`config.mk`:
```
export PLATFORM = asap7
export DESIGN_NAME = pwm_gen
export DESIGN_NICKNAME = d
export VERILOG_FILES = /design/src/rtl/pwm_gen.sv
export SDC_FILE = /design/constraint.sdc
export NUM_CORES = 1
export LEC_CHECK = 0
export BUFFER_PORTS_ARGS = -buffer_cell BUFx2_ASAP7_75t_R
export CORE_ASPECT_RATIO = 0.5
export CORE_UTILIZATION = 45
export CORNER = TC
export DETAILED_ROUTE_END_ITERATION = 12
export PLACE_DENSITY = 0.67
export SETUP_SLACK_MARGIN = 2.0
export SLEW_MARGIN = 10
export SYNTH_ARGS = -nofsm -noshare
export SYNTH_HDL_FRONTEND = slang
export SYNTH_SLANG_ARGS = --single-unit
```
`constraint.sdc`:
```
# times in ps, capacitances in fF
create_clock -name clk -period 1042 [get_ports clk]
set_input_delay 52.1 -clock clk [delete_from_list [all_inputs] [get_ports clk]]
set_output_delay 52.1 -clock clk [all_outputs]
set_load 3 [all_outputs]
```
`src/rtl/pwm_gen.sv`:
```
// rtl/pwm_gen.sv - fixed on-time gate driver with dead time and off-period handshake
module pwm_gen #(
  parameter int ON_TIME   = 40,
  parameter int CNT_WIDTH = 18,
  parameter int DEAD_TIME = 2,
  parameter int MIN_OFF   = 2
) (
  input  logic                 clk,
  input  logic                 n_rst,
  input  logic                 run,
  input  logic                 fault,
  input  logic                 pwm_rdy,
  input  logic [CNT_WIDTH-1:0] off_div,
  output logic                 pwm_out,
  output logic                 pwm_n_out,
  output logic                 pwm_en,
  output logic                 fault_lat,
  output logic [CNT_WIDTH-1:0] off_lat
);

  localparam logic [2:0] ST_STOP = 3'd0;
  localparam logic [2:0] ST_ON   = 3'd1;
  localparam logic [2:0] ST_DT_A = 3'd2;
  localparam logic [2:0] ST_OFF  = 3'd3;
  localparam logic [2:0] ST_DT_B = 3'd4;

  localparam bit                   HAS_DT    = DEAD_TIME > 0;
  localparam logic [CNT_WIDTH-1:0] ONE       = CNT_WIDTH'(1);
  localparam logic [CNT_WIDTH-1:0] ON_LOAD   = CNT_WIDTH'(ON_TIME - 1);
  localparam logic [CNT_WIDTH-1:0] DT_LOAD   = CNT_WIDTH'(HAS_DT ? DEAD_TIME - 1 : 0);
  localparam logic [CNT_WIDTH-1:0] MIN_OFF_V = CNT_WIDTH'(MIN_OFF);

  logic [2:0]           state;
  logic [2:0]           next_state;
  logic [CNT_WIDTH-1:0] cnt;
  logic [CNT_WIDTH-1:0] cnt_next;
  logic [CNT_WIDTH-1:0] off_clamped;
  logic                 cnt_zero;
  logic                 load_off;

  assign cnt_zero    = (cnt == '0);
  assign off_clamped = (off_div < MIN_OFF_V) ? MIN_OFF_V : off_div;

  // Fault and run are checked last so they override any timer expiry.
  always_comb begin
    next_state = state;
    case (state)
      ST_STOP: if (run && !fault_lat) next_state = ST_ON;
      ST_ON:   if (cnt_zero) next_state = HAS_DT ? ST_DT_A : ST_OFF;
      ST_DT_A: if (cnt_zero) next_state = ST_OFF;
      ST_OFF:  if (cnt_zero) next_state = HAS_DT ? ST_DT_B : ST_ON;
      ST_DT_B: if (cnt_zero) next_state = ST_ON;
      default: next_state = ST_STOP;
    endcase
    if (fault || !run) next_state = ST_STOP;
  end

  // A start from STOP always takes the requested period; a running wrap needs pwm_rdy.
  always_comb begin
    load_off = 1'b0;
    if (next_state == ST_ON && state != ST_ON) load_off = (state == ST_STOP) || pwm_rdy;
  end

  // Counter holds (remaining cycles - 1) so the full CNT_WIDTH range of off_lat fits.
  always_comb begin
    cnt_next = cnt;
    if (next_state != state) begin
      case (next_state)
        ST_ON:            cnt_next = ON_LOAD;
        ST_DT_A, ST_DT_B: cnt_next = DT_LOAD;
        ST_OFF:           cnt_next = off_lat - ONE;
        default:          cnt_next = '0;
      endcase
    end else if (!cnt_zero) begin
      cnt_next = cnt - ONE;
    end
  end

  always_ff @(posedge clk or negedge n_rst) begin
    if (!n_rst) begin
      state     <= ST_STOP;
      cnt       <= '0;
      pwm_out   <= 1'b0;
      pwm_n_out <= 1'b0;
      pwm_en    <= 1'b0;
      fault_lat <= 1'b0;
      off_lat   <= MIN_OFF_V;
    end else begin
      state     <= next_state;
      cnt       <= cnt_next;
      pwm_out   <= (next_state == ST_ON);
      pwm_n_out <= (next_state == ST_OFF);
      pwm_en    <= (next_state == ST_OFF) && (state != ST_OFF);
      if (fault)     fault_lat <= 1'b1;
      else if (!run) fault_lat <= 1'b0;
      if (load_off)  off_lat <= off_clamped;
    end
  end

endmodule

```
`asap7_excerpts/config.mk`:
```
# From asap7/config.mk (excerpt)
# A value set with ?= is a default, which the design's own settings replace.
export DONT_USE_CELLS          = *x1p*_ASAP7* *xp*_ASAP7*
export DONT_USE_CELLS          += SDF* ICG*
export IO_PLACER_H             ?= M4
export IO_PLACER_V             ?= M5
export PLACE_DENSITY ?= 0.60
export MIN_ROUTING_LAYER       ?= M2
export MIN_CLK_ROUTING_LAYER   ?= M4
export MAX_ROUTING_LAYER       ?= M7
```
`asap7_excerpts/tech.lef`:
```
# From asap7/lef/asap7_tech_1x_201209.lef (excerpt)
LAYER M1
  TYPE ROUTING ;
  DIRECTION VERTICAL ;
  PITCH 0.036 ;
  WIDTH 0.018 ;
END M1
LAYER M2
  TYPE ROUTING ;
  DIRECTION HORIZONTAL ;
  WIDTH 0.018 ;
  PITCH 0.045 0.036 ;
END M2
LAYER M3
  TYPE ROUTING ;
  DIRECTION VERTICAL ;
  PITCH 0.036 ;
  WIDTH 0.018 ;
END M3
LAYER M4
  TYPE ROUTING ;
  DIRECTION HORIZONTAL ;
  PITCH 0.048 ;
  WIDTH 0.024 ;
END M4
LAYER M5
  TYPE ROUTING ;
  DIRECTION VERTICAL ;
  PITCH 0.048 ;
  WIDTH 0.024 ;
END M5
LAYER M6
  TYPE ROUTING ;
  DIRECTION HORIZONTAL ;
  PITCH 0.064 ;
  WIDTH 0.032 ;
END M6
LAYER M7
  TYPE ROUTING ;
  DIRECTION VERTICAL ;
  PITCH 0.064 ;
  WIDTH 0.032 ;
  TYPE ROUTING ;
  DIRECTION VERTICAL ;
END M7
# From asap7/lef/asap7sc7p5t_28_R_1x_220121a.lef (excerpt)
SITE asap7sc7p5t
  CLASS CORE ;
  SIZE 0.054 BY 0.270 ;
END asap7sc7p5t
```
`asap7_excerpts/setRC.tcl`:
```
# From asap7/setRC.tcl (excerpt)
# Resistance in kohm and capacitance in fF, per um of wire. Final timing uses extracted values instead.
set_layer_rc -layer M2 -resistance 4.62311E-02 -capacitance 1.84542E-01
set_layer_rc -layer M3 -resistance 3.63251E-02 -capacitance 1.53955E-01
set_layer_rc -layer M4 -resistance 2.03083E-02 -capacitance 1.89434E-01
set_layer_rc -layer M5 -resistance 1.93005E-02 -capacitance 1.71593E-01
set_layer_rc -layer M6 -resistance 1.18619E-02 -capacitance 1.76146E-01
set_layer_rc -layer M7 -resistance 1.25311E-02 -capacitance 1.47030E-01
set_wire_rc -signal -resistance 3.23151E-02 -capacitance 1.73323E-01
set_wire_rc -clock -resistance 5.13971E-02 -capacitance 1.44549E-01
```
`asap7_excerpts/cells.lib`:
```
/* An excerpt, not the whole library; the values are those that the flow read. It holds, for a
   selection of cell families, the type with the most instances after synthesis (run 1). It also
   covers part of the worst setup path after synthesis (run 1). Delay tables are given for some arcs
   of that path, cut to the rows and columns near its slews and loads. Where several tables fit an
   arc's edges, the slowest sets its delay; tables that set no delay on this path are left out.
   Further tables are examples, with their first few index points only. Units and nominal
   conditions, the same in each file, are given once. Everything else is left out. */
/* asap7/lib/NLDM/asap7sc7p5t_AO_RVT_TT_nldm_211120.lib.gz */
library (asap7sc7p5t_AO_RVT_TT_nldm_211120) {
  delay_model : table_lookup;
  capacitive_load_unit (1,ff);
  leakage_power_unit : "1pW";
  time_unit : "1ps";
  voltage_unit : "1V";
  nom_temperature : 25;
  nom_voltage : 0.7;
  operating_conditions (PVT_0P7V_25C) {
    process : 1;
    temperature : 25;
    voltage : 0.7;
  }
  lu_table_template (delay_template_7x7_x1) {
    variable_1 : input_net_transition;
    variable_2 : total_output_net_capacitance;
  }
  cell (AO21x1_ASAP7_75t_R) {
    area : 0.08748;
    leakage_power () {
      value : 121.333;
    }
    pin (Y) {
      direction : output;
      function : "(A1 * A2) + (B)";
      timing () {
        related_pin : "B";
        timing_sense : positive_unate;
        timing_type : combinational;
        when : "(!A1 * A2)";
        cell_rise (delay_template_7x7_x1) {
          index_1 ("20, 40");
          index_2 ("0.72, 1.44");
          values ( \
            "18.483, 21.5831", \
            "22.6296, 25.7789" \
          );
        }
      }
    }
    pin (A1) {
      direction : input;
      capacitance : 0.556025;
      rise_capacitance : 0.556025;
      fall_capacitance : 0.547479;
    }
    pin (A2) {
      direction : input;
      capacitance : 0.57002;
      rise_capacitance : 0.57002;
      fall_capacitance : 0.56961;
    }
    pin (B) {
      direction : input;
      capacitance : 0.570737;
      rise_capacitance : 0.56451;
      fall_capacitance : 0.570737;
    }
  }
}
/* asap7/lib/NLDM/asap7sc7p5t_INVBUF_RVT_TT_nldm_220122.lib.gz */
library (asap7sc7p5t_INVBUF_RVT_TT_nldm_211120) {
  lu_table_template (delay_template_7x7_x1) {
    variable_1 : input_net_transition;
    variable_2 : total_output_net_capacitance;
  }
  cell (BUFx3_ASAP7_75t_R) {
    area : 0.08748;
    pin (Y) {
      direction : output;
      function : "A";
      timing () {
        related_pin : "A";
        timing_sense : positive_unate;
        timing_type : combinational;
        cell_rise (delay_template_7x7_x1) {
          index_1 ("20, 40, 80");
          index_2 ("1.44, 2.88, 5.76, 11.52");
          values ( \
            "20.3993, 22.7706, 26.961, 34.7612", \
            "25.6271, 28.069, 32.3295, 40.228", \
            "32.6833, 35.2581, 39.5581, 47.4627" \
          );
        }
      }
    }
    pin (A) {
      direction : input;
      capacitance : 0.62959;
      rise_capacitance : 0.62959;
      fall_capacitance : 0.629566;
    }
  }
  cell (INVx1_ASAP7_75t_R) {
    area : 0.04374;
    leakage_power () {
      value : 51.1588;
    }
    pin (Y) {
      direction : output;
      function : "!A";
    }
    pin (A) {
      direction : input;
      capacitance : 0.619928;
      rise_capacitance : 0.619928;
      fall_capacitance : 0.619647;
    }
  }
}
/* asap7/lib/NLDM/asap7sc7p5t_OA_RVT_TT_nldm_211120.lib.gz */
library (asap7sc7p5t_OA_RVT_TT_nldm_211120) {
  lu_table_template (delay_template_7x7_x1) {
    variable_1 : input_net_transition;
    variable_2 : total_output_net_capacitance;
  }
  cell (OA211x2_ASAP7_75t_R) {
    area : 0.11664;
    pin (Y) {
      direction : output;
      function : "(A1 * B * C) + (A2 * B * C)";
      timing () {
        related_pin : "C";
        timing_sense : positive_unate;
        timing_type : combinational;
        when : "(A1 * A2 * B)";
        cell_fall (delay_template_7x7_x1) {
          index_1 ("10, 20, 40");
          index_2 ("1.44, 2.88, 5.76");
          values ( \
            "38.6479, 42.7264, 49.1665", \
            "42.104, 46.1781, 52.5883", \
            "49.774, 53.8421, 60.2916" \
          );
        }
      }
    }
    pin (A1) {
      direction : input;
      capacitance : 0.488092;
      rise_capacitance : 0.483123;
      fall_capacitance : 0.488092;
    }
    pin (A2) {
      direction : input;
      capacitance : 0.516908;
      rise_capacitance : 0.516651;
      fall_capacitance : 0.516908;
    }
    pin (B) {
      direction : input;
      capacitance : 0.393812;
      rise_capacitance : 0.393812;
      fall_capacitance : 0.387549;
    }
    pin (C) {
      direction : input;
      capacitance : 0.404454;
      rise_capacitance : 0.404454;
      fall_capacitance : 0.395856;
    }
  }
}
/* asap7/lib/NLDM/asap7sc7p5t_SEQ_RVT_TT_nldm_220123.lib */
library (asap7sc7p5t_SEQ_RVT_TT_nldm_220123) {
  lu_table_template (delay_template_7x7) {
    variable_1 : input_net_transition;
    variable_2 : total_output_net_capacitance;
  }
  power_lut_template (passive_power_template_7x1) {
    variable_1 : input_transition_time;
  }
  cell (DFFASRHQNx1_ASAP7_75t_R) {
    area : 0.37908;
    leakage_power () {
      value : 288.555;
    }
    pin (QN) {
      direction : output;
      function : "IQN";
      timing () {
        related_pin : "CLK";
        timing_sense : non_unate;
        timing_type : rising_edge;
        cell_rise (delay_template_7x7) {
          index_1 ("5, 10, 20");
          index_2 ("2.88, 5.76");
          values ( \
            "65.0016, 79.1087", \
            "66.7304, 80.8384", \
            "70.0939, 84.197" \
          );
        }
      }
    }
    pin (CLK) {
      direction : input;
      capacitance : 0.462899;
      rise_capacitance : 0.462899;
      fall_capacitance : 0.461096;
      internal_power () {
        when : "(!D * !RESETN * !SETN * !QN)";
        rise_power (passive_power_template_7x1) {
          index_1 ("5, 10, 20");
          values ( \
            "0.267014, 0.264108, 0.259228" \
          );
        }
      }
    }
    pin (D) {
      direction : input;
      capacitance : 0.561679;
      rise_capacitance : 0.561679;
      fall_capacitance : 0.558755;
    }
    pin (RESETN) {
      direction : input;
      capacitance : 0.73979;
      rise_capacitance : 0.73979;
      fall_capacitance : 0.737324;
    }
    pin (SETN) {
      direction : input;
      capacitance : 1.07945;
      rise_capacitance : 1.07724;
      fall_capacitance : 1.07945;
    }
    ff (IQN,IQNN) {
      clear : "!SETN";
      clocked_on : "CLK";
      next_state : "!D";
      preset : "!RESETN";
    }
  }
}
/* asap7/lib/NLDM/asap7sc7p5t_SIMPLE_RVT_TT_nldm_211120.lib.gz */
library (asap7sc7p5t_SIMPLE_RVT_TT_nldm_211120) {
  lu_table_template (delay_template_7x7_x1) {
    variable_1 : input_net_transition;
    variable_2 : total_output_net_capacitance;
  }
  power_lut_template (power_template_7x7_x1) {
    variable_1 : input_transition_time;
    variable_2 : total_output_net_capacitance;
  }
  cell (AND2x2_ASAP7_75t_R) {
    area : 0.08748;
    leakage_power () {
      value : 149.786;
    }
    pin (Y) {
      direction : output;
      function : "(A * B)";
    }
    pin (A) {
      direction : input;
      capacitance : 0.483326;
      rise_capacitance : 0.483326;
      fall_capacitance : 0.470103;
    }
    pin (B) {
      direction : input;
      capacitance : 0.526322;
      rise_capacitance : 0.526025;
      fall_capacitance : 0.526322;
    }
  }
  cell (AND4x2_ASAP7_75t_R) {
    area : 0.11664;
    pin (Y) {
      direction : output;
      function : "(A * B * C * D)";
      timing () {
        related_pin : "C";
        timing_sense : positive_unate;
        timing_type : combinational;
        cell_rise (delay_template_7x7_x1) {
          index_1 ("20, 40");
          index_2 ("2.88, 5.76");
          values ( \
            "43.0265, 50.7215", \
            "46.535, 54.1687" \
          );
        }
      }
    }
    pin (A) {
      direction : input;
      capacitance : 0.594102;
      rise_capacitance : 0.593134;
      fall_capacitance : 0.594102;
    }
    pin (B) {
      direction : input;
      capacitance : 0.551155;
      rise_capacitance : 0.551155;
      fall_capacitance : 0.540222;
    }
    pin (C) {
      direction : input;
      capacitance : 0.548683;
      rise_capacitance : 0.548683;
      fall_capacitance : 0.536434;
    }
    pin (D) {
      direction : input;
      capacitance : 0.565816;
      rise_capacitance : 0.565816;
      fall_capacitance : 0.553128;
    }
  }
  cell (AND5x2_ASAP7_75t_R) {
    area : 0.2916;
    pin (Y) {
      direction : output;
      function : "(A * B * C * D * E)";
      timing () {
        related_pin : "D";
        timing_sense : positive_unate;
        timing_type : combinational;
        cell_rise (delay_template_7x7_x1) {
          index_1 ("40, 80");
          index_2 ("5.76, 11.52");
          values ( \
            "56.3704, 69.4962", \
            "61.7423, 75.1035" \
          );
        }
      }
    }
    pin (A) {
      direction : input;
      capacitance : 0.997415;
      rise_capacitance : 0.99156;
      fall_capacitance : 0.997415;
    }
    pin (B) {
      direction : input;
      capacitance : 0.948971;
      rise_capacitance : 0.948971;
      fall_capacitance : 0.914831;
    }
    pin (C) {
      direction : input;
      capacitance : 0.977818;
      rise_capacitance : 0.977818;
      fall_capacitance : 0.94302;
    }
    pin (D) {
      direction : input;
      capacitance : 0.947618;
      rise_capacitance : 0.947618;
      fall_capacitance : 0.90668;
    }
    pin (E) {
      direction : input;
      capacitance : 0.934934;
      rise_capacitance : 0.934934;
      fall_capacitance : 0.895598;
    }
  }
  cell (NAND2x1_ASAP7_75t_R) {
    area : 0.08748;
    pin (Y) {
      direction : output;
      function : "(!A) + (!B)";
      timing () {
        related_pin : "A";
        timing_sense : negative_unate;
        timing_type : combinational;
        cell_fall (delay_template_7x7_x1) {
          index_1 ("20, 40, 80");
          index_2 ("1.44, 2.88");
          values ( \
            "13.1409, 17.5877", \
            "16.3091, 21.5071", \
            "20.5129, 27.1652" \
          );
        }
      }
    }
    pin (A) {
      direction : input;
      capacitance : 0.990183;
      rise_capacitance : 0.990183;
      fall_capacitance : 0.953971;
    }
    pin (B) {
      direction : input;
      capacitance : 0.990331;
      rise_capacitance : 0.988843;
      fall_capacitance : 0.990331;
    }
  }
  cell (XNOR2x2_ASAP7_75t_R) {
    area : 0.16038;
    leakage_power () {
      value : 236.537;
    }
    pin (Y) {
      direction : output;
      function : "(A * B) + (!A * !B)";
      internal_power () {
        related_pin : "B";
        when : "!A";
        rise_power (power_template_7x7_x1) {
          index_1 ("5, 10, 20");
          index_2 ("1.44, 2.88, 5.76");
          values ( \
            "0.489691, 0.497529, 0.505231", \
            "0.485732, 0.493245, 0.500665", \
            "0.479902, 0.487415, 0.495257" \
          );
        }
      }
    }
    pin (A) {
      direction : input;
      capacitance : 0.972655;
      rise_capacitance : 0.968393;
      fall_capacitance : 0.972655;
    }
    pin (B) {
      direction : input;
      capacitance : 0.940348;
      rise_capacitance : 0.940348;
      fall_capacitance : 0.83577;
    }
  }
}
```
* After elaboration in Yosys (flattened, before gate mapping)
Cells that the tools add are included.
Word-level totals: bits in registers 43, output and inout bits 22, logic and storage cells 47
Operators by class: add/sub/neg operators 2, magnitude comparators 1, equal/unequal tests 13, mux-type cells 14, reduce and logical (&&, ||, !) cells 10
Operators with widths (number):
- 18-bit 2-to-1 mux | 3
- 18-bit case mux with 3 select lines | 1
- 18-bit by 1-bit subtractor with 18-bit output, second input constant | 2
- 18-bit zero test | 1
- 18-bit by 2-bit < comparator with 1-bit output, second input constant | 1
- 3-bit 2-to-1 mux | 6
- 3-bit case mux with 5 select lines | 1
- 3-bit by 2-bit == test with 1-bit output, second input constant | 4
- 3-bit by 1-bit == test with 1-bit output, second input constant | 2
- 3-bit == test, second input constant | 2
- 2-bit by 1-bit != test with 1-bit output, second input constant | 2
- 1-bit logical AND | 3
- 3-bit zero test | 1
- 1-bit 2-to-1 mux | 3
- 3-bit by 1-bit != test with 1-bit output, second input constant | 1
- 3-bit by 2-bit != test with 1-bit output, second input constant | 1
- 3-bit != test | 1
- 1-bit zero test | 2
- 1-bit logical OR | 2
- 2-bit OR reduction | 1

* Depth between registers and ports, before layout
Gate-level depths: netlist (run 1).
depth after elaboration 9, gate-level depth with buffers 9, depth with buffers taken out 7

* Worst setup path before layout (run 1)
OpenSTA, ideal clock, no wires.
path kind reg-to-reg, start point reg cnt[0], end point reg cnt[0], library setup time 18.8 ps, arrival time 327.3 ps, slack 695.9 ps, stages on the path, launching flop included 9, path buffers 1, period minus slack after synthesis 346.1 ps, path through DFFASRHQNx1 AND5x2 AND4x2 NAND2x1 OA211x2 AOI21x1 BUFx3 AO21x1 OA21x2
On the way: longest elaborated chain between the ends 8
RTL lines:
- start: declaration | line 35 | logic [CNT_WIDTH-1:0] cnt;
- start signal: assignment | line 90 | cnt <= cnt_next;
- 18-bit zero test | line 41 | assign cnt_zero = (cnt == '0);
- 3-bit 2-to-1 mux, on equally long branches
- 3-bit case mux with 5 select lines | line 47 | case (state)
- 3-bit 2-to-1 mux | line 55 | if (fault || !run) next_state = ST_STOP;
- 3-bit by 2-bit == test with 1-bit output or 3-bit == test (tied branches) | line 68 | case (next_state)
- 2-bit OR reduction | line 68
- 18-bit case mux with 3 select lines | line 68
- 18-bit 2-to-1 mux | line 67 | if (next_state != state) begin
Parallel ways exist; a longest one is shown, timed or not. The select of a mux whose other input is x is not followed. A chain may end at the register's enable or synchronous reset.

* Worst setup path after layout (run 1)
start point reg cnt[0], end point reg cnt[4]
Same word-level chain as after synthesis.

* The excerpt's cells in the synthesized netlist (run 1)
Instances and area:
- DFFASRHQNx1 | number 43, total area 16.300 um^2
- AND2x2 | number 30, total area 2.624 um^2
- INVx1 | number 30, total area 1.312 um^2
- AO21x1 | number 26, total area 2.274 um^2
- XNOR2x2 | number 17, total area 2.726 um^2
- OA211x2 | number 8, total area 0.933 um^2
- NAND2x1 | number 4, total area 0.350 um^2
- BUFx3 | number 3, total area 0.262 um^2
- AND5x2 | number 2, total area 0.583 um^2
- AND4x2 | number 2, total area 0.233 um^2
- types not in the excerpt (21) | number 120, total area 12.306 um^2
- all cells | number 285, total area 39.905 um^2

* Slew, load and delay along the worst setup path after synthesis (run 1)
OpenSTA, ideal clock, no wires.
Start of the path: path kind reg-to-reg, clock arrival at the launching flip-flop 0.0 ps
Arcs:
- DFFASRHQNx1 | pins CLK->QN, edge in and out rise->rise, input transition 0.0 ps, fanout 6, load 4.51 fF, cell delay 71.3 ps, output arrival 71.3 ps
- AND5x2 | pins D->Y, edge in and out rise->rise, input transition 52.9 ps, fanout 6, load 3.74 fF, cell delay 53.5 ps, output arrival 124.7 ps
- AND4x2 | pins C->Y, edge in and out rise->rise, input transition 27.0 ps, fanout 4, load 3.18 fF, cell delay 45.0 ps, output arrival 169.8 ps
- NAND2x1 | pins A->Y, edge in and out rise->fall, input transition 25.0 ps, fanout 3, load 1.53 fF, cell delay 14.2 ps, output arrival 184.0 ps
- OA211x2 | pins C->Y, edge in and out fall->fall, input transition 18.5 ps, fanout 2, load 1.70 fF, cell delay 42.3 ps, output arrival 226.3 ps
- AOI21x1 | pins B->Y, edge in and out fall->rise, input transition 16.5 ps, fanout 9, load 4.55 fF, cell delay 29.0 ps, output arrival 255.3 ps
- BUFx3 | pins A->Y, edge in and out rise->rise, input transition 46.1 ps, fanout 10, load 5.49 fF, cell delay 33.0 ps, output arrival 288.3 ps
- AO21x1 | pins B->Y, edge in and out rise->rise, input transition 21.1 ps, fanout 1, load 0.57 fF, cell delay 18.1 ps, output arrival 306.4 ps
- OA21x2 | pins B->Y, edge in and out rise->rise, input transition 10.7 ps, fanout 1, load 0.56 fF, cell delay 20.9 ps, output arrival 327.3 ps
At the end point: arrival time 327.3 ps, required time 1023.2 ps, slack 695.9 ps

==> results of run 1 <==
[how the worst min path moves through the flow]
stage	start	to	slack (ps)	cells past startpoint
after CTS	fault	fault_lat	14	2
after detailed placement	off_lat[1]	off_lat[1]	74	1
after global placement	off_lat[1]	off_lat[1]	71	1
after global routing	fault	fault_lat	14	2
final	fault	fault_lat	16	2
after floorplan	n_rst	off_lat[1]	25	0
[flip-flops by register name, indices dropped and copies added (netlist names)]
signal,flops
pwm_en,1
off_lat,18
pwm_n_out,1
cnt,18
state,3
pwm_out,1
fault_lat,1
[power groups by stage]
stage | sequential (W) | combinational [W] | clock (W)
finish | 0.0000778 | 0.0000864 | 0.0000303
global route | 0.0000792 | 0.0000902 | 0.0000318
CTS | 0.0000778 | 0.0000865 | 0.0000308
detailed placement | 0.0000792 | 0.0000859 | 0
global placement | 0.0000785 | 0.0000860 | 0
floorplan | 0.0000763 | 0.0000728 | 0
[layout make-up]
type | instances | share of cell area, %
well taps | 48 | 3.04
flip-flops and latches | 43 | 35.4
inverters | 30 | 2.85
tie cells | 43 | 4.09
repair buffers | 44 | 6.97
clock buffers | 6 | 1.49
multi-input cells | 200 | 45.7
clock inverters | 2 | 0.412
[critical path: stages (launching register included)]
cell and delay, ps:
DFFASRHQNx1 82, AND5x2 56, AND4x2 63, NAND2x1 61, OA211x2 72, AOI21x1 59, OA211x2 44, AO21x1 16
[placed cells by master (no fill, tap or decap), types with 3 or more instances in the layout]
| cell | instances |
|---|---|
| OA21x2 | 14 |
| BUFx4 | 5 |
| INVx1 | 30 |
| OR4x1 | 5 |
| NOR2x1 | 12 |
| AO32x1 | 3 |
| BUFx2 | 44 |
| NAND2x1 | 4 |
| AND5x1 | 5 |
| TIEHIx1 | 43 |
| AO21x2 | 12 |
| AND4x1 | 10 |
| AOI21x1 | 8 |
| DFFASRHQNx1 | 43 |
| AND3x1 | 29 |
| AND2x2 | 30 |
| OR2x2 | 4 |
| AO21x1 | 26 |
| XNOR2x2 | 17 |
| OA211x2 | 8 |
[per-stage QoR]
| step | hold slack, ps | util (%) |
|---|---|---|
| finish | 15.6 | 53.5 |
| global route | 14.1 | 53.5 |
| CTS | 14.1 | 53.5 |
| detailed placement | 73.8 | 52.4 |
| global placement | 71.2 | 52.4 |
| floorplan | 25.4 | - |
[layer usage]
layer | vias up | global-route usage, %
M3 | 195 | 12.0
M4 | 18 | 3.34
M6 | 0 | 0
M7 | - | 0
M1 | 1115 | -
M5 | 0 | 1.52
M2 | 1582 | 19.3
[cell families (layout without fill, tap and decap cells)]
group | after synthesis | in the layout
buf+inv | 41 | 82
compound gates | 75 | 75
other cells | 1 | 43
simple gates | 108 | 108
flops | 43 | 43
xor+xnor | 17 | 17
==> results.rst, run 1 <==
.. list-table::
   :header-rows: 1

   * - Metric
     - Value
   * - Part of the Yosys area used for sequential elements
     - 40.8%
   * - Synthesis-stage register bit count
     - 43
   * - Switching Share
     - between 30% and 40%
   * - Synth area leaders
     - DFFASRHQNx1 41%, XNOR2x2 6.8%, AND2x2 6.6%
   * - Highest attainable clock frequency
     - between 2000 and 2500 MHz
   * - N_diodes
     - 0
   * - Die area
     - 133 sq um
   * - Most numerous cell types in the synthesized netlist
     - 43 x DFFASRHQNx1, 30 x AND2x2, 30 x INVx1
   * - Endpoint class of the critical path
     - flop
   * - Power Internal
     - 0.000122 W
   * - Total non-filler cell area in the finished layout
     - 46.0 sq um
   * - Most used DFF post-synth
     - DFFASRHQNx1
   * - Cell variety after synth
     - 31
   * - Share of the clock period used by the worst path
     - 45.7%
   * - Worst slew margin
     - about two fifths
   * - Half-perimeter wire length after detailed placement
     - 576 um
   * - Capture point of the worst path
     - cnt[4]
   * - Unrepaired setup endpoints after global routing
     - no
   * - Synthesized-area fraction occupied by ao, oa, aoi and oai cells
     - 19.7%
   * - Launch point of the critical path
     - cnt[0]
   * - Switching power
     - 0.0000725 W
   * - Final Slew Violations
     - 0
   * - Post-synthesis instance total
     - 285
   * - Share of synthesized cell area in and, or, nand and nor gates
     - 26.2%
   * - Crit path setup slack, layout
     - 566 ps
   * - Post-CTS repair timing setup buffer count
     - 0
   * - # setup viols final
     - 0
   * - Number of clock sinks seen by CTS
     - 43
   * - Clock-pin slew on the worst setup and hold paths
     - 27 ps
   * - CTS root buf
     - BUFx4
   * - TritonRoute pass-1 iters
     - 3
   * - Register area
     - 16.3 sq um
   * - Via count normalized by instance count
     - 7.00
   * - # DRC
     - 0
   * - Arrival time at the worst endpoint
     - 517 ps
   * - Overall via count from detail_route
     - 2910
   * - Routed wire length per instance
     - approximately 1.8 um
   * - Number of hold buffers added after CTS
     - 0
   * - Buffer levels on the longest clock path
     - 2
   * - Post-placement cell area
     - 45.1 sq um
   * - Fill count
     - between 400 and 500
   * - Maximum resistive drop on vdd
     - roughly 0.95 mV
   * - Leak
     - between 30 and 40 nW
   * - Reg-to-reg startpoint
     - cnt[0]
   * - Yosys warning total
     - 1
   * - Leading cell type by number of instances after synthesis
     - DFFASRHQNx1
   * - Start-to-end type of the worst setup path
     - flop to flop
   * - Slew of the pin with the lowest slew margin
     - about 190 ps
   * - Number of cells on the worst reg-to-reg path
     - 7
   * - Req. time, crit path
     - 1083 ps
   * - Fin crit period
     - 476 ps
   * - Worst-Skew Late Latency
     - approximately 58 ps
   * - Via count of the first global-routing pass
     - ~2600
   * - H-Tree Level Count
     - 2
   * - Max-cap violations
     - 0
   * - Initial DRC count
     - 45
   * - PD cells
     - 4230 nW/um^2
   * - Number of standard-cell rows in the floorplan
     - 24
   * - Starting Density
     - 46.4%
   * - Multi-input combinational cell area
     - 21.0 sq um
   * - Non-filler cells, final
     - 416
   * - Proportion of power drawn by combinational gates
     - ~44%
   * - Part of the total power dissipated in the clock network
     - between 15 and 20%
   * - Largest fanout on the critical path
     - 21
   * - Uppermost signal routing layer after detailed routing
     - M5
   * - Worst hold path class
     - input port to flop
   * - Number of ports placed on the die boundary
     - 45
   * - Post-Place Worst Slack
     - ~570 ps
   * - Routability congestion estimate
     - between 0.5 and 0.6
   * - Dpl cells
     - 408
   * - Antenna violation net count after detailed routing
     - 0
   * - R2R setup slack
     - 566 ps
   * - Die height
     - 8.66 um
   * - Clock skew
     - 3.84 ps
   * - Endpoint of the worst-slack reg-to-reg timing path
     - cnt[4]
   * - Wl on M2
     - roughly 330 um
   * - DR WL M3
     - 320 um
   * - Area growth from synthesis to final layout
     - 15.3%
   * - Post-synthesis adder-cell area fraction
     - 0%
   * - Share of cells above drive strength 1
     - 39.4%
   * - Dominant combinational cell family by area after synthesis
     - simple AND/OR/NAND/NOR gates
   * - Chip width
     - 15.3 um
   * - Sum of negative setup slack
     - 0 ps
   * - M4 Wirelength
     - approximately 100 um
   * - Number of hold violations in the final report
     - 0
   * - Cell area after synthesis
     - roughly 40 sq um
   * - Parity-gate share of the synthesized area counting xor and xnor cells
     - 6.83%
   * - Startpoint class of the critical path
     - flop
   * - GRT Util Overall
     - 7.32%
   * - Post-synthesis async set-or-reset flop share
     - 100%
   * - Cell taking the most area after synthesis
     - DFFASRHQNx1
   * - Pin count of the biggest net entering global routing
     - 44
   * - Number of nets in the finished design
     - 390
   * - Total congestion overflow after global routing
     - 0
   * - Number of input and output port buffers inserted
     - 44
   * - Number of buffers created by CTS
     - 5
   * - CTS tree
     - built
   * - Power share of the sequential group
     - 40.0%
   * - Wire length of the first global-routing pass
     - about 1300 um
   * - Total power
     - 0.000195 W
   * - Mean post-synth cell area
     - ~0.14 sq um
   * - Detailed-route wire length
     - 768 um
   * - Top-area cell type share of the netlist area
     - 40.8%
   * - Area of the core
     - about 86 sq um
   * - Outcome
     - finished, final reports clean
   * - Total of cells resized after clock tree synthesis
     - 0
(Power assumes the default switching activity.)
==> run 2, diff against run 1 <==
==> constraint.sdc (replaced) <==
# times in ps, capacitances in fF
create_clock -name clk -period 460 [get_ports clk]
set_input_delay 23 -clock clk [delete_from_list [all_inputs] [get_ports clk]]
set_output_delay 23 -clock clk [all_outputs]
set_load 3 [all_outputs]
==> run 2 against run 1 <==
  * Register-to-register slack got worse by 530 ps
  * Design area rose by 1.2%
  * Sequential share of layout area fell by 0.42 points
  * Largest cell class unchanged
  * Largest power group unchanged
==> results.rst, run 2 (synthesized netlist as in run 1, its figures left out) <==
.. list-table::
   :header-rows: 1

   * - Metric
     - Value
   * - Buffer levels on the longest clock path
     - 2 (unchanged)
   * - CTS tree
     - built
   * - Highest attainable clock frequency
     - 2350 MHz (+12%)
   * - Slew of the pin with the lowest slew margin
     - 193 ps (+2.06 ps)
   * - Clock skew
     - 3.41 ps (-0.422 ps)
   * - Share of the clock period used by the worst path
     - 92.5% (+47 points)
   * - Start-to-end type of the worst setup path
     - flop to flop
   * - Post-CTS repair timing setup buffer count
     - 0 (unchanged)
   * - Sum of negative setup slack
     - 0 ps (unchanged)
   * - Die height
     - 8.66 um (unchanged)
   * - Maximum resistive drop on vdd
     - 2.00 mV (+110%)
   * - Number of cells on the worst reg-to-reg path
     - 7 (unchanged)
   * - Chip width
     - 15.3 um (unchanged)
   * - Number of nets in the finished design
     - 400 (+2.6%)
   * - PD cells
     - 9320 nW/um^2 (+120%)
   * - Final Slew Violations
     - 0 (unchanged)
   * - Number of input and output port buffers inserted
     - 44 (unchanged)
   * - Req. time, crit path
     - 501 ps (-582 ps)
   * - Proportion of power drawn by combinational gates
     - 45.8% (+1.4 points)
   * - Switching Share
     - 37.8% (+0.54 points)
   * - N_diodes
     - 0 (unchanged)
   * - # setup viols final
     - 0 (unchanged)
   * - # DRC
     - 0 (unchanged)
   * - Max-cap violations
     - 0 (unchanged)
   * - Number of standard-cell rows in the floorplan
     - 24 (unchanged)
   * - CTS root buf
     - BUFx4
   * - Die area
     - 133 sq um (unchanged)
   * - Initial DRC count
     - 55 (+22%)
   * - Reg-to-reg startpoint
     - cnt[0]
   * - Area growth from synthesis to final layout
     - 16.7%
   * - Most common library cell in the layout ignoring fill and taps
     - BUFx2
   * - Unrepaired setup endpoints after global routing
     - no
   * - Routability congestion estimate
     - 0.540 (+0.65%)
   * - Overall via count from detail_route
     - 2999 (+3.1%)
   * - Number of hold violations in the final report
     - 0 (unchanged)
   * - Part of the total power dissipated in the clock network
     - 13.6% (-2.0 points)
   * - Leak
     - 34.4 nW (+2.0%)
   * - Switching power
     - 0.000164 W (+130%)
   * - Pin count of the biggest net entering global routing
     - 44 (unchanged)
   * - H-Tree Level Count
     - 2 (unchanged)
   * - Via count of the first global-routing pass
     - 2678 (+1.6%)
   * - Worst slew margin
     - 39.8% (-0.64 points)
   * - Largest fanout on the critical path
     - 18 (-14%)
   * - GRT Util Overall
     - 7.54% (+0.22 points)
   * - Post-layout util
     - 54.1% (+0.64 points)
   * - Routed wire length per instance
     - 1.88 um (+1.6%)
   * - Commonest non-fill, non-tap cells in the layout
     - 52 x BUFx2, 43 x DFFASRHQNx1, 43 x TIEHIx1
   * - Half-perimeter wire length after detailed placement
     - 592 um (+2.8%)
   * - Endpoint of the worst-slack reg-to-reg timing path
     - cnt[4]
   * - Number of buffers created by CTS
     - 5 (unchanged)
   * - Via count normalized by instance count
     - 7.06 (+0.88%)
   * - Worst-Skew Late Latency
     - 57 ps (about the same)
   * - Start point of the worst min-delay path
     - off_div[2]
   * - Clock-pin slew on the worst setup and hold paths
     - 25 ps (about the same)
   * - Area of the core
     - 86.1 sq um (unchanged)
   * - Min-Delay Endpoint
     - off_lat[2]
   * - Number of ports placed on the die boundary
     - 45 (unchanged)
   * - TritonRoute pass-1 iters
     - 4 (+1)
   * - Detailed-route wire length
     - 797 um (+3.8%)
   * - Wire length of the first global-routing pass
     - 1290 um (+3.1%)
   * - Outcome
     - finished, final reports clean
   * - Share of cells above drive strength 1
     - 40.8% (+1.4 points)
   * - Fin crit period
     - 425 ps (-50.4 ps)
   * - Power share of the sequential group
     - 40.6% (+0.6 points)
   * - Startpoint class of the critical path
     - flop
   * - Arrival time at the worst endpoint
     - 466 ps (-50 ps)
   * - Power Internal
     - 0.000270 W (+120%)
   * - Starting Density
     - 46.4% (unchanged)
   * - R2R setup slack
     - 35 ps (-532 ps)
   * - Endpoint class of the critical path
     - flop
   * - Total congestion overflow after global routing
     - 0 (unchanged)
   * - Hold depth
     - 3 (+1)
   * - Number of clock sinks seen by CTS
     - 43 (unchanged)
   * - Worst hold path class
     - input port to flop
   * - Antenna violation net count after detailed routing
     - 0 (unchanged)
   * - Registers with the highest flip-flop counts
     - cnt (18), off_lat (18), state (3)
-- run 2: layout make-up --
cell class / instances / area, sq um
Sequential cell: 43 / 16.3
Tap cell: 48 / 1.40
Timing Repair Buffer: 54 / 3.97
Inverter: 30 / 1.31
Clock inverter: 2 / 0.160
Tie cell: 43 / 1.88
Clock buffer: 5 / 0.510
Multi-Input combinational cell: 200 / 21.0
Fill cell: 461 / 39.5
-- run 2: routing by layer --
metal	wire [um]	track usage (%)
M2	325	18.7
M3	356	13.4
M4	101	3.64
M5	14	1.42
M6	0	0
M7	0	0
-- run 2: stage by stage --
stage	power [W]	instance area (sq um)	setup WS (ps)	hold WS, ps	cells
global placement	0.000372	45.3	50.3	50.7	410
CTS	0.000435	46.4	36.8	0.00162	423
finish	0.000434	46.6	34.7	1.11	425
detailed placement	0.000375	45.3	42.1	51.3	410
global route	0.000450	46.6	25.5	-0.347	425
floorplan	0.000338	41.7	114	-3.67	327
-- run 2: critical path, cell delays in order, from the launching register on --
cell         delay, ps
DFFASRHQNx1         83
AND5x2              56
AND4x2              64
NAND2x1             30
OA211x2             50
AOI21x1             61
OA211x2             45
AO21x1              16
-- run 2: what timing repair did --
item,in CTS,in global routing
gates resized for setup,0,0
hold buffers,6,2
hold endpoints to repair,8,2
-- run 2: power groups by stage --
stage	sequential [W]	combinational, W	clock, W
2_1_floorplan	0.000173	0.000165	0
3_3_place_gp	0.000178	0.000194	0
3_5_place_dp	0.000179	0.000196	0
4_1_cts	0.000176	0.000199	0.0000599
5_1_grt	0.000179	0.000207	0.0000631
6_report	0.000176	0.000199	0.0000590
-- run 2: worst max path at each step --
stage / startpoint / to / slack, ps
4_1_cts: cnt[0] / cnt[4] / 37
3_5_place_dp: cnt[0] / cnt[12] / 42
6_report: cnt[0] / cnt[4] / 35
3_3_place_gp: cnt[0] / cnt[4] / 50
2_1_floorplan: cnt[0] / cnt[0] / 114
5_1_grt: cnt[0] / cnt[4] / 25
==> run 3, diff against run 2 <==
--- a/config.mk
+++ b/config.mk
@@ -5,12 +5,14 @@
 export SDC_FILE = /design/constraint.sdc
 export NUM_CORES = 1
 export LEC_CHECK = 0
+export ABC_AREA = 1
 export BUFFER_PORTS_ARGS = -buffer_cell BUFx2_ASAP7_75t_R
 export CORE_ASPECT_RATIO = 0.5
 export CORE_UTILIZATION = 45
 export CORNER = TC
 export DETAILED_ROUTE_END_ITERATION = 12
-export PLACE_DENSITY = 0.67
+export PLACE_DENSITY = 0.66
+export RECOVER_POWER = 100
 export SETUP_SLACK_MARGIN = 2.0
 export SLEW_MARGIN = 10
 export SYNTH_ARGS = -nofsm -noshare
==> run 3 against run 2 <==
  * The run now ends with hold timing unresolved
  * Core utilization rose by 1.7 points
  * Cell count increased by 13%
  * Non-clock buffer count increased by 22
  * Fmax shrank 3.2%
  * Critical path type unchanged
  * Largest cell class unchanged
==> results.rst, run 3 <==
.. list-table::
   :header-rows: 1

   * - Metric
     - Value
   * - Post-synthesis instance total
     - 314 (+10%)
   * - Critical path's slowest cell
     - DFFASRHQNx1
   * - Post-placement cell area
     - 49.8 sq um (+9.9%)
   * - Highest attainable clock frequency
     - 2280 MHz (-3.2%)
   * - Wl on M2
     - 338 um (+4.0%)
   * - Worst hold path class
     - input port to async pin
   * - Die height
     - 8.95 um (+3.4%)
   * - # DRC
     - 0 (unchanged)
   * - Register area
     - 16.3 sq um (unchanged)
   * - CTS tree
     - built
   * - Antenna violation net count after detailed routing
     - 0 (unchanged)
   * - Worst slew margin
     - 40.8% (+0.92 points)
   * - Number of clock sinks seen by CTS
     - 43 (unchanged)
   * - Post-synthesis async set-or-reset flop share
     - 100% (unchanged)
   * - Worst-Skew Late Latency
     - 57 ps (about the same)
   * - Critical path's largest stage delay
     - 79 ps (-4 ps)
   * - Most numerous cell types in the synthesized netlist
     - 70 x NAND2x1, 43 x DFFASRHQNx1, 35 x INVx1
   * - M4 Wirelength
     - 69 um (-32%)
   * - Fill count
     - 489 (+6.1%)
   * - Mean post-synth cell area
     - 0.139 sq um (-1.0%)
   * - Chip width
     - 15.9 um (+3.9%)
   * - Starting Density
     - 46.5% (+0.10 points)
   * - Outcome
     - complete, but fails checks
   * - Top-area cell type share of the netlist area
     - 37.5% (-3.4 points)
   * - Buffer and inverter count on the worst path
     - 3 (+3)
   * - Share of the clock period used by the worst path
     - 95.5% (+3.0 points)
   * - Endpoint class of the critical path
     - flop
   * - Max-cap violations
     - 0 (unchanged)
   * - Overall via count from detail_route
     - 2968 (-1.0%)
   * - Number of buffers created by CTS
     - 5 (unchanged)
   * - Multi-input combinational cell area
     - 24.7 sq um (+18%)
   * - Cell variety after synth
     - 30 (-3.2%)
   * - Maximum resistive drop on vdd
     - 2.84 mV (+42%)
   * - Global route hottest layer
     - M2
   * - Launch point of the critical path
     - cnt[4]
   * - Largest fanout on the critical path
     - 35 (+17)
   * - Number of standard-cell rows in the floorplan
     - 25 (+4.2%)
   * - Sum of negative setup slack
     - 0 ps (unchanged)
   * - Detailed-route wire length
     - 762 um (-4.4%)
   * - Synth area leaders
     - DFFASRHQNx1 37%, NAND2x1 14%, AOI21x1 6.7%
   * - Worst-path cell chain
     - NAND2x1 -> NOR2x1 -> NAND2x2 -> NOR2x2 -> NAND2x2 -> NOR2x2 -> NOR2x1 -> OAI21x1 -> INVx2 -> NOR2x2 -> NAND2x2 -> BUFx6f -> NAND2x1 -> OAI21x1 -> BUFx2
   * - Synthesized-area fraction occupied by ao, oa, aoi and oai cells
     - 17.6% (-2.2 points)
   * - Half-perimeter wire length after detailed placement
     - 589 um (-0.52%)
   * - Leading cell type by number of instances after synthesis
     - NAND2x1
   * - Via count of the first global-routing pass
     - 2735 (+2.1%)
   * - Worst hold slack after final layout
     - -0.923 ps (-2.04 ps)
   * - Leak
     - 37.0 nW (+7.5%)
   * - Startpoint class of the critical path
     - flop
   * - Total congestion overflow after global routing
     - 0 (unchanged)
   * - Slew of the pin with the lowest slew margin
     - 190 ps (-2.95 ps)
   * - Number of ports placed on the die boundary
     - 45 (unchanged)
   * - Most used DFF post-synth
     - DFFASRHQNx1
   * - PD cells
     - 10000 nW/um^2 (+7.5%)
   * - Worst path top cell family by delay
     - simple AND/OR/NAND/NOR gates
   * - Cell taking the most area after synthesis
     - DFFASRHQNx1
   * - Number of hold violations in the final report
     - 3 (+3)
   * - Share of synthesized cell area in and, or, nand and nor gates
     - 31.3% (+5.1 points)
   * - Commonest non-fill, non-tap cells in the layout
     - 71 x BUFx2, 70 x NAND2x1, 43 x DFFASRHQNx1, 43 x TIEHIx1, 35 x INVx1
   * - # setup viols final
     - 0 (unchanged)
   * - Total non-filler cell area in the finished layout
     - 52.3 sq um (+12%)
   * - Reg-to-reg startpoint
     - cnt[4]
   * - TritonRoute pass-1 iters
     - 3 (-1)
   * - Number of nets in the finished design
     - 455 (+14%)
   * - Req. time, crit path
     - 502 ps (about the same)
   * - Buffer levels on the longest clock path
     - 2 (unchanged)
   * - M4 Use GR
     - 2.64% (-1.0 points)
   * - CTS root buf
     - BUFx4
   * - Clock-pin slew on the worst setup and hold paths
     - 24 ps (-2 ps)
   * - Fin crit period
     - 439 ps (+14.0 ps)
   * - Part of the Yosys area used for sequential elements
     - 37.5% (-3.4 points)
   * - DR WL M3
     - 334 um (-6.2%)
   * - Clock skew
     - 3.46 ps (+0.0441 ps)
   * - Final Slew Violations
     - 0 (unchanged)
   * - Post-synthesis adder-cell area fraction
     - 0% (unchanged)
   * - Arrival time at the worst endpoint
     - 481 ps (+15 ps)
   * - Start-to-end type of the worst setup path
     - flop to flop
   * - Via count normalized by instance count
     - 6.16 (-13%)
   * - Registers with the highest flip-flop counts
     - cnt (18), off_lat (18), state (3)
   * - Area growth from synthesis to final layout
     - 20.2%
   * - Most common library cell in the layout ignoring fill and taps
     - BUFx2
   * - Synthesis-stage register bit count
     - 43 (unchanged)
   * - Dominant combinational cell family by area after synthesis
     - simple AND/OR/NAND/NOR gates
   * - Wire length of the first global-routing pass
     - 1270 um (-1.6%)
   * - Yosys warning total
     - 1 (unchanged)
   * - Number of input and output port buffers inserted
     - 44 (unchanged)
   * - GRT Util Overall
     - 7.01% (-0.53 points)
   * - H-Tree Level Count
     - 2 (unchanged)
   * - Routability congestion estimate
     - 0.551 (+2.0%)
   * - N_diodes
     - 0 (unchanged)
   * - Area of the core
     - 93.7 sq um (+8.8%)
   * - Unrepaired setup endpoints after global routing
     - no
   * - Share of cells above drive strength 1
     - 34.3% (-6.6 points)
   * - Pin count of the biggest net entering global routing
     - 44 (unchanged)
   * - Die area
     - 142 sq um (+7.4%)
   * - M2 usage in global routing
     - 17.6% (-1.1 points)
   * - Initial DRC count
     - 68 (+24%)
   * - Cell area after synthesis
     - 43.5 sq um (+9.1%)
   * - M3 capacity usage during global routing
     - 12.4% (-0.98 points)
   * - Total power
     - 0.000524 W (+21%)
   * - Routed wire length per instance
     - 1.58 um (-16%)
   * - Parity-gate share of the synthesized area counting xor and xnor cells
     - 8.11% (+1.3 points)
   * - Failing checks
     - hold timing
[run 3: cell count changes in the layout (fill, tap and decap cells not counted), sizes merged, moves of 17 or more]
cell	delta
NAND2	+71
BUF	+23
AO21	-30
AND3	-25
AOI21	+17
AND2	-23
[run 3: metal layers]
metal | share of wire (%) | vias to the layer above
M1 | - | 1194
M2 | 44 | 1608
M3 | 44 | 138
M4 | 9.1 | 28
M5 | 2.6 | 0
M6 | 0 | 0
M7 | 0 | -
[run 3: per-stage QoR]
step                      util, %  worst slack (ps)  hold slack, ps  instances
after CTS                    55.7              14.6           0.298        479
after global routing         55.8              1.20            1.16        482
final                        55.8              20.6          -0.923        482
after floorplan                 -              33.5           -3.67        356
after detailed placement     53.2              26.9            44.9        449
after global placement       53.2              34.7            44.4        449
[run 3: layout make-up]
class / count / share of cell area (%)
multi-input cells: 227 / 47.3
flip-flops and latches: 43 / 31.2
repair buffers: 76 / 10.9
tie cells: 43 / 3.60
inverters: 36 / 3.04
well taps: 50 / 2.79
clock buffers: 6 / 1.12
clock inverters: 1 / 0.139
[run 3: path summary, 6_finish.rpt]
| check | end | slack (ps) | cells past startpoint |
|---|---|---|---|
| worst max-delay path | off_lat[0] | 21 | 15 |
| worst min-delay path | off_lat[12] | -0.9 | 1 |
| worst max register to register | off_lat[0] | 21 | 15 |
| worst min register to register | off_lat[8] | 70 | 2 |
| max in group asynchronous | off_lat[1] | 383 | 1 |
| min in group clk | off_lat[17] | 4 | 3 |
[run 3: worst reg2reg max path: stages, from the launching register on]
cell	delay, ps
DFFASRHQNx1	79
NAND2x1	25
NOR2x1	21
NAND2x2	29
NOR2x2	26
NAND2x2	28
NOR2x2	18
NOR2x1	14
OAI21x1	23
INVx2	31
NOR2x2	20
NAND2x2	18
BUFx6f	34
NAND2x1	27
OAI21x1	10
BUFx2	21
[run 3: cells by family (layout without fill, tap and decap cells)]
logic type / Yosys count / count (layout)
AND/OR/NAND/NOR: 136 / 136
AO/OA/AOI/OAI: 69 / 69
flip-flops: 43 / 43
buffers and inverters: 43 / 119
XOR/XNOR: 22 / 22
other: 1 / 43
[run 3: what timing repair did]
| item | in CTS | in global routing |
|---|---|---|
| hold buffers | 23 | 1 |
| setup buffers | 0 | 2 |
| gates resized for setup | 0 | 0 |
| setup endpoints to repair | 0 | 1 |
| endpoints found under the hold margin | 18 | 1 |
[run 3: power by group]
group	internal (W)	total, W	switching (W)
Combinational	0.000141	0.000284	0.000143
Clock	0.0000228	0.0000578	0.0000350
Sequential	0.000141	0.000182	0.0000415
